--- src/rtl/inequality_scanner_pkg.sv ---
// Shared widths and scan state encoding for the inequality scanner slice.
package inequality_scanner_pkg;

    localparam int NUM_W = 4;
    localparam int RES_W = 3;
    localparam int DEPTH = 16;
    localparam int CNT_W = 5;

    typedef enum logic [1:0] {
        IDLE   = 2'd0,
        DRIVE  = 2'd1,
        SAMPLE = 2'd2,
        DONE   = 2'd3
    } scan_state_e;

endpackage

--- src/rtl/inequality_result_table.sv ---
// 16x3 truth-table register file: synchronous write and clear, asynchronous read.
module inequality_result_table
    import inequality_scanner_pkg::*;
(
    input  logic             clk,
    input  logic             reset,
    input  logic             we,
    input  logic [NUM_W-1:0] waddr,
    input  logic [RES_W-1:0] wdata,
    input  logic [NUM_W-1:0] raddr,
    output logic [RES_W-1:0] rdata
);

    logic [RES_W-1:0] mem [DEPTH];

    always_ff @(posedge clk) begin
        if (reset) begin
            for (int i = 0; i < DEPTH; i++) begin
                mem[i] <= '0;
            end
        end else if (we) begin
            mem[waddr] <= wdata;
        end
    end

    // A read of the entry being written returns the old value this cycle.
    assign rdata = mem[raddr];

endmodule

--- src/rtl/inequality_scanner.sv ---
// Sweeps NUM 0..15 into the Inequality classifier, records each OUT in a table and tallies OUT bits.
//
// state  | meaning
// IDLE   | waiting for start, num_out held at 0
// DRIVE  | num_out = idx, waiting SETTLE cycles for the classifier to settle
// SAMPLE | capture res_in into table[idx] and the bit tallies
// DONE   | one-cycle completion pulse
module inequality_scanner
    import inequality_scanner_pkg::*;
#(
    parameter int SETTLE = 1
) (
    input  logic             clk,
    input  logic             reset,
    input  logic             start,
    output logic [NUM_W-1:0] num_out,
    input  logic [RES_W-1:0] res_in,
    output logic             busy,
    output logic             done,
    input  logic [NUM_W-1:0] rd_addr,
    output logic [RES_W-1:0] rd_data,
    output logic [CNT_W-1:0] cnt2,
    output logic [CNT_W-1:0] cnt1,
    output logic [CNT_W-1:0] cnt0
);

    localparam logic [3:0]       SETTLE_LAST = 4'(SETTLE - 1);
    localparam logic [NUM_W-1:0] LAST_IDX    = NUM_W'(DEPTH - 1);

    scan_state_e      state, state_nxt;
    logic [NUM_W-1:0] idx;
    logic [3:0]       settle_cnt;
    logic             table_we;

    always_comb begin
        state_nxt = state;
        busy      = 1'b0;
        done      = 1'b0;
        table_we  = 1'b0;
        case (state)
            IDLE: begin
                if (start) state_nxt = DRIVE;
            end
            DRIVE: begin
                busy = 1'b1;
                if (settle_cnt == SETTLE_LAST) state_nxt = SAMPLE;
            end
            SAMPLE: begin
                busy      = 1'b1;
                table_we  = 1'b1;
                state_nxt = (idx == LAST_IDX) ? DONE : DRIVE;
            end
            DONE: begin
                busy      = 1'b1;
                done      = 1'b1;
                state_nxt = IDLE;
            end
            default: state_nxt = IDLE;
        endcase
    end

    always_ff @(posedge clk) begin
        if (reset) begin
            state      <= IDLE;
            idx        <= '0;
            settle_cnt <= '0;
            num_out    <= '0;
            cnt2       <= '0;
            cnt1       <= '0;
            cnt0       <= '0;
        end else begin
            state <= state_nxt;
            case (state)
                IDLE: begin
                    if (start) begin
                        idx        <= '0;
                        settle_cnt <= '0;
                        num_out    <= '0;
                        cnt2       <= '0;
                        cnt1       <= '0;
                        cnt0       <= '0;
                    end
                end
                DRIVE: begin
                    if (settle_cnt != SETTLE_LAST) settle_cnt <= settle_cnt + 4'd1;
                end
                SAMPLE: begin
                    cnt2 <= cnt2 + CNT_W'(res_in[2]);
                    cnt1 <= cnt1 + CNT_W'(res_in[1]);
                    cnt0 <= cnt0 + CNT_W'(res_in[0]);
                    // num_out only moves here, so it is stable across DRIVE and SAMPLE of each idx.
                    if (idx != LAST_IDX) begin
                        idx        <= idx + 1'b1;
                        num_out    <= idx + 1'b1;
                        settle_cnt <= '0;
                    end
                end
                DONE: begin
                    num_out <= '0;
                end
                default: ;
            endcase
        end
    end

    inequality_result_table u_table (
        .clk   (clk),
        .reset (reset),
        .we    (table_we),
        .waddr (idx),
        .wdata (res_in),
        .raddr (rd_addr),
        .rdata (rd_data)
    );

endmodule
--- config.mk ---
export PLATFORM = asap7
export DESIGN_NAME = inequality_scanner
export DESIGN_NICKNAME = d
export VERILOG_FILES = /design/src/rtl/inequality_scanner_pkg.sv /design/src/rtl/inequality_result_table.sv /design/src/rtl/inequality_scanner.sv
export SDC_FILE = /design/constraint.sdc
export NUM_CORES = 1
export LEC_CHECK = 0
export BUFFER_PORTS_ARGS = -buffer_cell BUFx3_ASAP7_75t_R
export CAP_MARGIN = 25
export CORE_UTILIZATION = 35
export CORNER = BC
export DETAILED_ROUTE_END_ITERATION = 10
export HOLD_SLACK_MARGIN = 15.0
export PLACE_DENSITY = 0.56
export SYNTH_ARGS = -nofsm -noshare
export SYNTH_HDL_FRONTEND = slang
export SYNTH_SLANG_ARGS = --single-unit
--- constraint.sdc ---
# times in ps, capacitances in fF
create_clock -name clk -period 230 [get_ports clk]
set_input_delay 34.5 -clock clk [delete_from_list [all_inputs] [get_ports clk]]
set_output_delay 34.5 -clock clk [all_outputs]
set_load 2 [all_outputs]
# Yosys cells after proc, flatten, opt, wreduce, memory -nomap -nowiden
# Memories as Yosys holds them, arrays and structs flattened.
# Index checks and enable logic that the tools add are counted.
[word_totals]
register_bits = 29
mem_bits_rw = 48
in_bits = 10
out_inout_bits = 24
wordCells = 61
mem_count = 1
[op_classes]
addsub = 5
eq_ne = 9
muxes = 26
n_reduce_logical = 13
[memory_table]
columns = ["name", "words", "word_bits", "read_ports", "rd_clocked_by_memory_dff", "write_ports", "line", "rtl"]
rows = [
  ["u_table.mem", 16, 3, 1, 0, 16, "inequality_result_table.sv:14", "logic [RES_W-1:0] mem [DEPTH];"],
]
[op_table]
columns = ["op", "count"]
rows = [
  ["5-bit one-hot mux with 2 select lines", 3],
  ["4-bit one-hot mux with 3 select lines", 2],
  ["4-bit 2-to-1 mux", 5],
  ["5-bit by 1-bit adder with 5-bit output", 3],
  ["1-bit 2-to-1 mux", 9],
  ["4-bit by 1-bit adder with 4-bit output (second input constant)", 2],
  ["2-bit != test (second input constant)", 4],
  ["2-bit one-hot mux with 4 select lines", 1],
  ["4-bit one-hot mux with 2 select lines", 1],
  ["2-bit 2-to-1 mux", 3],
  ["3-bit AND reduction", 2],
  ["3-bit nonzero test", 2],
  ["3-bit OR reduction", 2],
  ["5-bit 2-to-1 mux", 1],
  ["2-bit equality test (second input constant)", 2],
  ["4-bit equality test (second input constant)", 1],
  ["4-bit logical NOT", 1],
  ["4-bit != test (second input constant)", 1],
  ["2-bit AND reduction", 2],
  ["4-bit AND reduction", 1],
  ["4-bit nonzero test", 1],
  ["3-bit 2-to-1 mux", 1],
  ["2-bit by 1-bit equality test with 1-bit output (second input constant)", 1],
  ["2-bit logical NOT", 1],
  ["2-bit nonzero test", 1],
]

# Depth between registers and ports, before layout
# Gate-level depths: netlist of run 1.
[depth]
ltp_word = 7
depth_mapped = 7
mapped_depth_nobuf = 4

# By module
# From an unflattened synthesis of run 1, not the netlist that was laid out.
[unflattened]
cells_unflattened = 503
area_unflattened_um2 = 63.336
[by_module_without_submodules]
columns = ["mod", "n_inst", "cells_each", "area_per_inst_um2", "seq_area_each_um2"]
rows = [
  ["inequality_result_table", 1, 315, 39.876, 13.997],
  ["inequality_scanner", 1, 188, 23.459, 8.456],
]

# Least setup slack after synthesis of run 1
# OpenSTA, ideal clock, no wires.
[synth_path]
kind = "input port to output port"
startpoint = "in rd_addr[0]"
endpoint = "out rd_data[0]"
t_arrival_ps = 148.7
required_time_ps = 195.5
slack_ps = 46.8
stages = 5
path_buffers = 2
cell_sequence = "BUFx2 -> BUFx2 -> OA211x2 -> OR4x1 -> AND4x1"
[synth_between]
elab_chain_len = 1
[synth_rtl]
columns = ["item", "line", "rtl"]
rows = [
  ["start, declared", "inequality_scanner.sv:20", "input logic [NUM_W-1:0] rd_addr,"],
  ["memory 16 x 3 bit", "--", ""],
  ["end, declared", "inequality_scanner.sv:21", "output logic [RES_W-1:0] rd_data,"],
]
# No other way between the ends.

# Worst setup path in the final report of run 1
[layout_path]
startpoint = "mem u_table.mem[3][1]"
endpoint = "out rd_data[1]"
[layout_between]
elab_chain_len = 1
[layout_rtl]
columns = ["item", "line"]
rows = [
  ["start, declared", "inequality_result_table.sv:14"],
  ["memory 16 x 3 bit", "--"],
]
# No other way between the ends.

==> results of run 1 <==
report_power, final:
group	internal [W]	switching (W)	total (W)
clock	0.000169	0.000182	0.000351
sequential	0.000507	0.00000342	0.000510
combinational	0.0000422	0.0000633	0.000106
cell type report:
type                    instances  area, µm²
flip-flops and latches         77       22.5
clock buffers                  14       1.62
clock inverters                 2      0.146
repair buffers                 45       4.04
well taps                      96       2.80
multi-input cells             321       32.3
fillers                       873        105
inverters                      68       3.02
cells by family (layout without fill, tap and decap cells):
| family | Yosys count | count (layout) | synth area share (%) |
|---|---|---|---|
| buf+inv | 108 | 129 | 11.1 |
| xor+xnor | 1 | 1 | 0.261 |
| simple gates | 160 | 160 | 24.0 |
| flops | 77 | 77 | 36.5 |
| compound gates | 160 | 160 | 28.2 |
cells in the mapped netlist (all sizes together):
cell and count:
INV 68, AO221 1, DFFHQN 77, XNOR2 1, NAND2 45, OA33 1, OR2 6, OR4 7
NOR3 1, OA211 50, AOI211 2, OAI22 2, AND4 4, AOI21 9, OR3 23, AO21 49
NOR2 28, AND2 12, BUF 40, AND5 7, AO32 8, OR5 5, OA21 23, AND3 22
AO222 2, OAI21 13
registers in the layout (all words and copies together), names as in the netlist:
signal,count
idx,4
state,2
cnt1,5
num_out,4
cnt2,5
settle_cnt,4
cnt0,5
u_table.mem,48
layer usage:
layer / wire (µm) / global-route usage [%]
M3: 614 / 13.3
M2: 547 / 16.4
M6: 0 / 0
M4: 90 / 2.44
M7: 0 / 0
M5: 22 / 1.30
how the worst min path moves through the flow:
stage	from	to
floorplan	cnt0[3]	cnt0[3]
global placement	cnt1[3]	cnt1[3]
detailed placement	cnt1[3]	cnt1[3]
CTS	res_in[1]	u_table.mem[0][1]
global route	res_in[1]	u_table.mem[0][1]
finish	res_in[1]	u_table.mem[0][1]
metrics by stage:
stage	cells	hold slack, ps	setup WS [ps]	instance area [µm²]
5_1_grt	623	15.2	4.97	66.4
4_1_cts	623	15.8	11.2	66.4
3_3_place_gp	606	43.0	27.4	64.5
2_1_floorplan	506	41.4	46.8	61.6
3_5_place_dp	606	43.3	25.0	64.5
6_report	623	18.1	13.3	66.4
worst reg2reg max path: cells and delay by family (launching register included):
family	cells	stage delay (ps)
compound gates	2	41
flops	1	57
simple gates	2	100
==> metrics, run 1 <==
hold buffer count at CTS 1; worst hold path type in2reg; Critical Path Start Type register; WP buf/inv 1; TritonCTS Buffers 9; FF-to-FF Start idx[1]; commonest non-fill, non-tap cell in the layout DFFHQNx1; number of stages on the worst setup path 5; WL/cell between 2 and 2.5 µm; FF-to-FF End num_out[2]; fin util about two fifths; core area around 170 µm²; Final period util between 90% and 100%; final setup fails 0; Syn Inst Count approximately 510; IO Pins 34; pin count of the biggest net entering global routing 41; slowest stage delay, CP around 45 ps; # diodes 0; row count 48; CP startpoint u_table.mem[3][1]; Reg clk slew, reported paths around 18 ps; initial core utilization 35.9%; Buffers on Ports 33; final hold violation count 0; Crit. End Element primary output; hpwl dp 880 µm; CTS resizes 0; global route total overflow 0; Die X about 15 µm; Mapped Nets 516; die area about 230 µm²; worst-case reg-to-reg path depth 4; static leakage approximately 44 nW; first-pass GRT wire length slightly above 2000 µm; Post-Route WL approximately 1300 µm; Synth-to-Final Area Change 7.79%; pwr/cell area roughly 15000 nW/µm²; Setup TNS 0 ps; worst IR drop on VDD 3.69 mV; Slew Limit Fails 0; critical-path maximum fanout 2; share of cells above drive strength 1 about a third; Crit path arrival time roughly 180 ps; critical path required time ~200 ps; clock sinks between 70 and 80; R2R setup slack 22 ps; cells along the critical path NAND2x1 > OA211x2 > OR4x1 > AND4x1 > BUFx3; status completed; post-route antenna net violation count 0; Mapped Area between 60 and 70 µm²; Slowest-stage cell, CP DFFHQNx1; Synth Area per Inst 0.122 µm²; 1st-pass router iterations 2; CTS tree built; Final Power around 0.00097 W; unrepaired setup endpoints after global routing no; FMAX 4.61 GHz; clock root cell BUFx4; H-tree depth 3; Vias 4493; critical path class reg2out; Worst Hold Depth 2; synth top area cells DFFHQNx1, OA211x2, NAND2x1; Clock Latency Late Sink about 47 ps; post-synth top area share a little over a third; max cap viols 0; DRC viols 0; GP Congestion ~0.57; most frequent cells in the layout DFFHQNx1, INVx1, OA211x2; register area share after synthesis 36.5%; CP endpoint rd_data[1]; Yosys reg bits 77; clk_skew about 2.7 ps; Slew headroom 70.5%; min Tclk post-route 217 ps; area leader, netlist DFFHQNx1; Total GRT Usage under 10%; yosys warns 1; Tightest Pin Transition ~94 ps; vias per cell ~7.2; final-stage net count 532; die height between 15 and 20 µm; CTS max path bufs 2; postcts setup bufs 0; vias in the first global route around 4200; DRT iter0 DRCs 121; synth unique cells 35; Worst path top cell family by delay simple AND/OR/NAND/NOR gates
Power figures use the tool's default switching activity.
==> inputs of run 2 (changes only) <==
Settings changed: PLACE_DENSITY 0.56 to not set.
==> run 2 against run 1 <==
  * Via count decreased by 1.2%
  * Clock skew shrank 0.34 ps
  * Cell count fell by 0.32%
  * Die area unchanged
  * Register-to-register slack is essentially flat
  * Sequential share of layout area grew 0.097 points
  * Cell area shrank 0.29%
  * Global-route usage is 0.26 points lower
  * Worst setup slack improved by 1.2 ps
  * Count of clock-buffer cells in the layout increased by 1
  * Flip-flop and latch count did not move
  * Wire length shrank 3.3%
  * Largest cell class unchanged
  * Largest power group unchanged
  * Highest routed layer unchanged
==> metrics, run 2 (synthesis gave the netlist of run 1 again) <==
FMAX 4.64 GHz (+0.55%); hold slack 19.2 ps (+1.09 ps); WL/cell 1.98 µm (-3.0%); DRT iter0 DRCs 83 (-31%); critical path required time 196 ps (about the same); H-tree depth 3 (unchanged); clock root cell BUFx4; CTS tree built; Slew Limit Fails 0 (unchanged); Critical Path Start Type register; clk_skew 2.38 ps (-0.336 ps); Final period util 93.7% (-0.51 points); Final Power 0.000950 W (-1.7%); min Tclk post-route 216 ps (-1.18 ps); final setup fails 0 (unchanged); pwr/cell area 14400 nW/µm² (-1.4%); part of the power in the clock network 35.3% (-1.0 points); Setup WS pre-CTS 26.0 ps (+1.00 ps); post-route antenna net violation count 0 (unchanged); clock sinks 77 (unchanged); first-pass GRT wire length 1980 µm (-3.5%); core area 171 µm² (unchanged); worst IR drop on VDD 4.16 mV (+13%); initial core utilization 35.9% (unchanged); die area 233 µm² (unchanged); Comb pwr share 10.9% (about the same); Total GRT Usage 6.64% (-0.26 points); row count 48 (unchanged); 1st-pass router iterations 4 (+2); switching part of the total power 24.9% (-0.88 points); static leakage 43.4 nW (-0.32%); Crit path arrival time 181 ps (about the same); global route total overflow 0 (unchanged); Crit. End Element primary output; critical path class reg2out; Post-Route WL 1230 µm (-3.3%); vias in the first global route 4047 (-3.2%); hpwl dp 863 µm (-2.0%); most frequent cells in the layout DFFHQNx1, INVx1, OA211x2; Reg clk slew, reported paths 18 ps (about the same); Slowest-stage cell, CP DFFHQNx1; # fillers 835 (-4.4%); Top reg by flops u_table.mem; TritonCTS Buffers 9 (unchanged); Buffers on Ports 33 (unchanged); worst hold path type in2reg; GP Congestion 0.556 (-1.7%); slowest stage delay, CP 45 ps (about the same); Tightest Pin Transition 96.0 ps (+1.56 ps); final-stage net count 531 (-0.19%); final hold violation count 0 (unchanged); die height 15.3 µm (unchanged); status completed; CTS resizes 0 (unchanged); Synth-to-Final Area Change 7.48%; Vias 4438 (-1.2%); WP buf/inv 1 (unchanged); cells along the critical path NAND2x1 > OA211x2 > OR4x1 > AND4x1 > BUFx3; # diodes 0 (unchanged); Setup TNS 0 ps (unchanged); share of cells above drive strength 1 31.2% (-0.26 points); max cap viols 0 (unchanged); Slew headroom 70.0% (-0.49 points); Reg power frac 53.8% (+1.0 points); commonest non-fill, non-tap cell in the layout DFFHQNx1; Worst path top cell family by delay simple AND/OR/NAND/NOR gates; unrepaired setup endpoints after global routing no; postcts setup bufs 0 (unchanged); vias per cell 7.15 (-0.91%); hold buffer count at CTS 0 (-1); Switch Pwr 0.000236 W (-5.1%); Final WS setup 14.4 ps (+1.18 ps); CTS max path bufs 2 (unchanged); pin count of the biggest net entering global routing 42 (+2.4%); number of flip-flops in the largest register 48 (unchanged); IO Pins 34 (unchanged); DRC viols 0 (unchanged); Die X 15.3 µm (unchanged); internal power 0.000714 W (-0.50%); critical-path maximum fanout 2 (unchanged); Clock Latency Late Sink 47 ps (about the same)
-- run 2: changes by cell type in the layout (fill, tap and decap cells not counted), sizes merged --
cell and delta:
INV -2
-- run 2: power groups by stage --
stage / clock network (W) / logic, W / registers (W)
floorplan: 0 / 0.0000890 / 0.000528
global placement: 0 / 0.000104 / 0.000530
detailed placement: 0 / 0.000104 / 0.000530
CTS: 0.000341 / 0.000105 / 0.000511
global route: 0.000356 / 0.000109 / 0.000510
finish: 0.000335 / 0.000104 / 0.000511
-- run 2: worst paths after layout --
kind / slack (ps) / depth (start not counted) / endpoint / startpoint
setup reg to reg: 22 / 4 / num_out[0] / idx[1]
hold / removal: 19 / 2 / u_table.mem[6][0] / res_in[0]
setup / recovery: 14 / 5 / rd_data[0] / u_table.mem[3][0]
hold reg to reg: 43 / 1 / cnt1[3] / cnt1[3]
-- run 2: worst register-to-register path, delay by kind of cell, from the launching register on --
| family | cells | stage delay (ps) |
|---|---|---|
| and+or+nand+nor | 2 | 98 |
| AOI/OAI and AO/OA | 2 | 42 |
| DFF | 1 | 56 |
-- run 2: area by class of cell --
cell class	count	area (µm²)	area share, %
multi-input combinational	321	32.3	48.8
sequential	77	22.5	33.9
clock buffer	15	1.65	2.49
inverter	68	3.02	4.56
tap	96	2.80	4.23
timing repair buffer	44	3.97	5.99
-- run 2: stage by stage --
step | std cells | utilization, % | instance area (µm²)
floorplan | 506 | - | 61.6
global placement | 606 | 37.6 | 64.5
detailed placement | 606 | 37.6 | 64.5
CTS | 621 | 38.6 | 66.2
global route | 621 | 38.6 | 66.2
finish | 621 | 38.6 | 66.2
-- run 2: routing by layer --
metal  global-route usage [%]  vias up  routed length (µm)
M7                          0        -                   0
M6                          0        0                   0
M5                       1.25        0                  26
M4                       2.70       26                 100
M3                       12.2      210                 566
M2                       16.3     2415                 539
M1                          -     1787                   -
==> inputs of run 3 (changes only) <==
Settings changed: REMOVE_ABC_BUFFERS set to 1, SYNTH_HIERARCHICAL set to 1, SYNTH_MINIMUM_KEEP_SIZE set to 0.
==> run 3 against run 2 <==
  * Die area up 2.5%
  * Critical path depth unchanged
  * Cell count up 0.16%
==> metrics, run 3 <==
status completed; die area 239 µm² (+2.5%); Post-DP Area 65.7 µm² (+1.9%); ys flop type DFFHQNx1; DRC viols 0 (unchanged); largest family of logic cells by synthesized area compound AO/OA/AOI/OAI gates; Total GRT Usage 6.42% (-0.22 points); clk_skew 2.89 ps (+0.517 ps); most frequent cells in the layout DFFHQNx1, INVx1, BUFx3; Syn Inst Count 503 (-0.59%); M3 WL 602 µm (+6.4%); Buffers on Ports 33 (unchanged); clock root cell BUFx4; Die X 15.5 µm (+1.3%); Reg clk slew, reported paths 18 ps (about the same); area leader, netlist DFFHQNx1; hpwl dp 912 µm (+5.7%); complex-gate fraction of the synthesized area 26.9% (-1.2 points); count leader, synth DFFHQNx1; worst IR drop on VDD 3.95 mV (-5.2%); cells along the critical path NAND2x1 > OA211x2 > OA33x2 > AND2x2 > BUFx3; critical path class reg2out; # diodes 0 (unchanged); Crit. End Element primary output; Top reg by flops u_table/mem; row count 49 (+2.1%); final-stage net count 529 (-0.38%); Tightest Pin Transition 100 ps (+4.43 ps); Clock Latency Late Sink 48 ps (about the same); first-pass GRT wire length 1980 µm (about the same); Post-Route WL 1250 µm (+1.2%); post-synthesis simple-gate area fraction 25.0% (+0.94 points); share of cells above drive strength 1 35.1% (+3.9 points); post-synth top area share 35.5% (-1.0 points); min Tclk post-route 219 ps (+3.46 ps); CTS max path bufs 2 (unchanged); final hold violation count 0 (unchanged); Vias 4474 (+0.81%); # fillers 836 (+0.12%); GP Congestion 0.594 (+6.8%); number of flip-flops in the largest register 48 (unchanged); Final Power 0.000972 W (+2.3%); pwr/cell area 14400 nW/µm² (+0.17%); FF-to-FF Start state[1]; WP buf/inv 1 (unchanged); Mapped Area 63.3 µm² (+2.9%); Slew Limit Fails 0 (unchanged); critical-path maximum fanout 2 (unchanged); synth top area cells DFFHQNx1, OA211x2, NAND2x1; CTS tree built; static leakage 43.5 nW (+0.21%); M4 wire len 94 µm (-6.0%); xor and xnor area share after synthesis 0.506% (+0.25 points); H-tree depth 3 (unchanged); global route total overflow 0 (unchanged); critical path required time 196 ps (about the same); dpl cells 605 (-0.17%); 1st-pass router iterations 4 (unchanged); yosys warns 33 (+32); Final period util 95.2% (+1.5 points); unrepaired setup endpoints after global routing no; IO Pins 34 (unchanged); hold path startpoint reset; vias in the first global route 4063 (+0.40%); max cap viols 0 (unchanged); ys async rst share 0% (unchanged); CP startpoint u_table/mem[15][0]; TritonCTS Buffers 9 (unchanged); Synth-to-Final Area Change 6.70%; die height 15.5 µm (+1.3%); hold buffer count at CTS 1 (+1); register area share after synthesis 35.5% (-1.0 points); clock sinks 77 (unchanged); Critical Path Start Type register; postcts setup bufs 0 (unchanged); WL/cell 2.00 µm (+1.1%); WL M2 531 µm (-1.5%); hold slack 21.5 ps (+2.30 ps); Slew headroom 68.6% (-1.4 points); final setup fails 0 (unchanged); Crit path arrival time 185 ps (+3 ps); commonest non-fill, non-tap cell in the layout DFFHQNx1; Yosys reg bits 77 (unchanged); vias per cell 7.19 (+0.65%); post-route antenna net violation count 0 (unchanged); Slowest-stage cell, CP DFFHQNx1; Worst path top cell family by delay compound AO/OA/AOI/OAI gates; Post-Layout Cell Count 622 (+0.16%); pin count of the biggest net entering global routing 21 (-50%); FMAX 4.57 GHz (-1.6%); slowest stage delay, CP 46 ps (about the same); CTS resizes 0 (unchanged); synth unique cells 40 (+14%); initial core utilization 35.7% (-0.15 points); Synth Area per Inst 0.126 µm² (+3.5%); Setup TNS 0 ps (unchanged); core area 177 µm² (+3.3%); cell area after layout 67.6 µm² (+2.1%); DRT iter0 DRCs 116 (+40%); post-synthesis adder-cell area fraction 0% (unchanged); top post-synthesis cells by count DFFHQNx1, INVx1, OA211x2; worst hold path type in2reg
[run 3: cell count changes in the layout (fill, tap and decap cells not counted), moves of 6 or more]
cell     previous run  this run
AND3x1             22        32
AND4x1              4        12
AO21x1             43        20
AO21x2              6        18
AOI21x1             9         3
INVx1              67        61
NAND2x1            45        38
NOR3x1              1         8
OA211x2            50        39
OA21x2             23        31
OAI21x1            13        23
OR3x1              22        12
OR5x1               4        11
[run 3: layer usage]
layer / global-route usage (%) / share of wire (%)
M2: 15.1 / 43
M3: 12.3 / 48
M4: 2.25 / 7.5
M5: 1.58 / 1.5
M6: 0 / 0
M7: 0 / 0
[run 3: tightest hold or removal path, cell delays in order]
cell,delay [ps]
BUFx3,19
OAI21x1,10
OA21x2,12
[run 3: where the power goes]
group | leakage (nW) | switching (W) | internal (W)
clock | 1.40 | 0.000180 | 0.000174
sequential | 12.7 | 0.00000297 | 0.000507
combinational | 29.4 | 0.0000650 | 0.0000439
[run 3: final cells by class]
type,count,area (µm²),area share (%)
Clock buffer,14,1.60,2.37
Clock inverter,2,0.175,0.259
Inverter,65,2.97,4.40
Multi-Input combinational cell,317,33.2,49.1
Sequential cell,77,22.5,33.2
Tap cell,98,2.86,4.23
Timing Repair Buffer,49,4.33,6.41
[run 3: per-stage QoR]
stage / setup slack (ps) / utilization, %
final: 11.0 / 38.1
after global routing: 3.79 / 38.1
after CTS: 8.93 / 38.1
after detailed placement: 23.8 / 37.1
after global placement: 24.4 / 37.1
after floorplan: -10.2 / -
[run 3: worst paths after layout]
| path | cells after the start | slack [ps] | endpoint |
|---|---|---|---|
| worst min-delay path | 3 | 21 | u_table/mem[0][1] |
| worst max-delay path | 5 | 11 | rd_data[0] |
| worst max register to register | 7 | 24 | u_table/mem[8][2] |
| worst min register to register | 2 | 45 | cnt0[4] |
[run 3: kinds of logic after synthesis]
family	Yosys count
AOI/OAI and AO/OA	153
buffers and inverters	109
xor gates and xnor gates	2
DFF	77
and+or+nand+nor	162
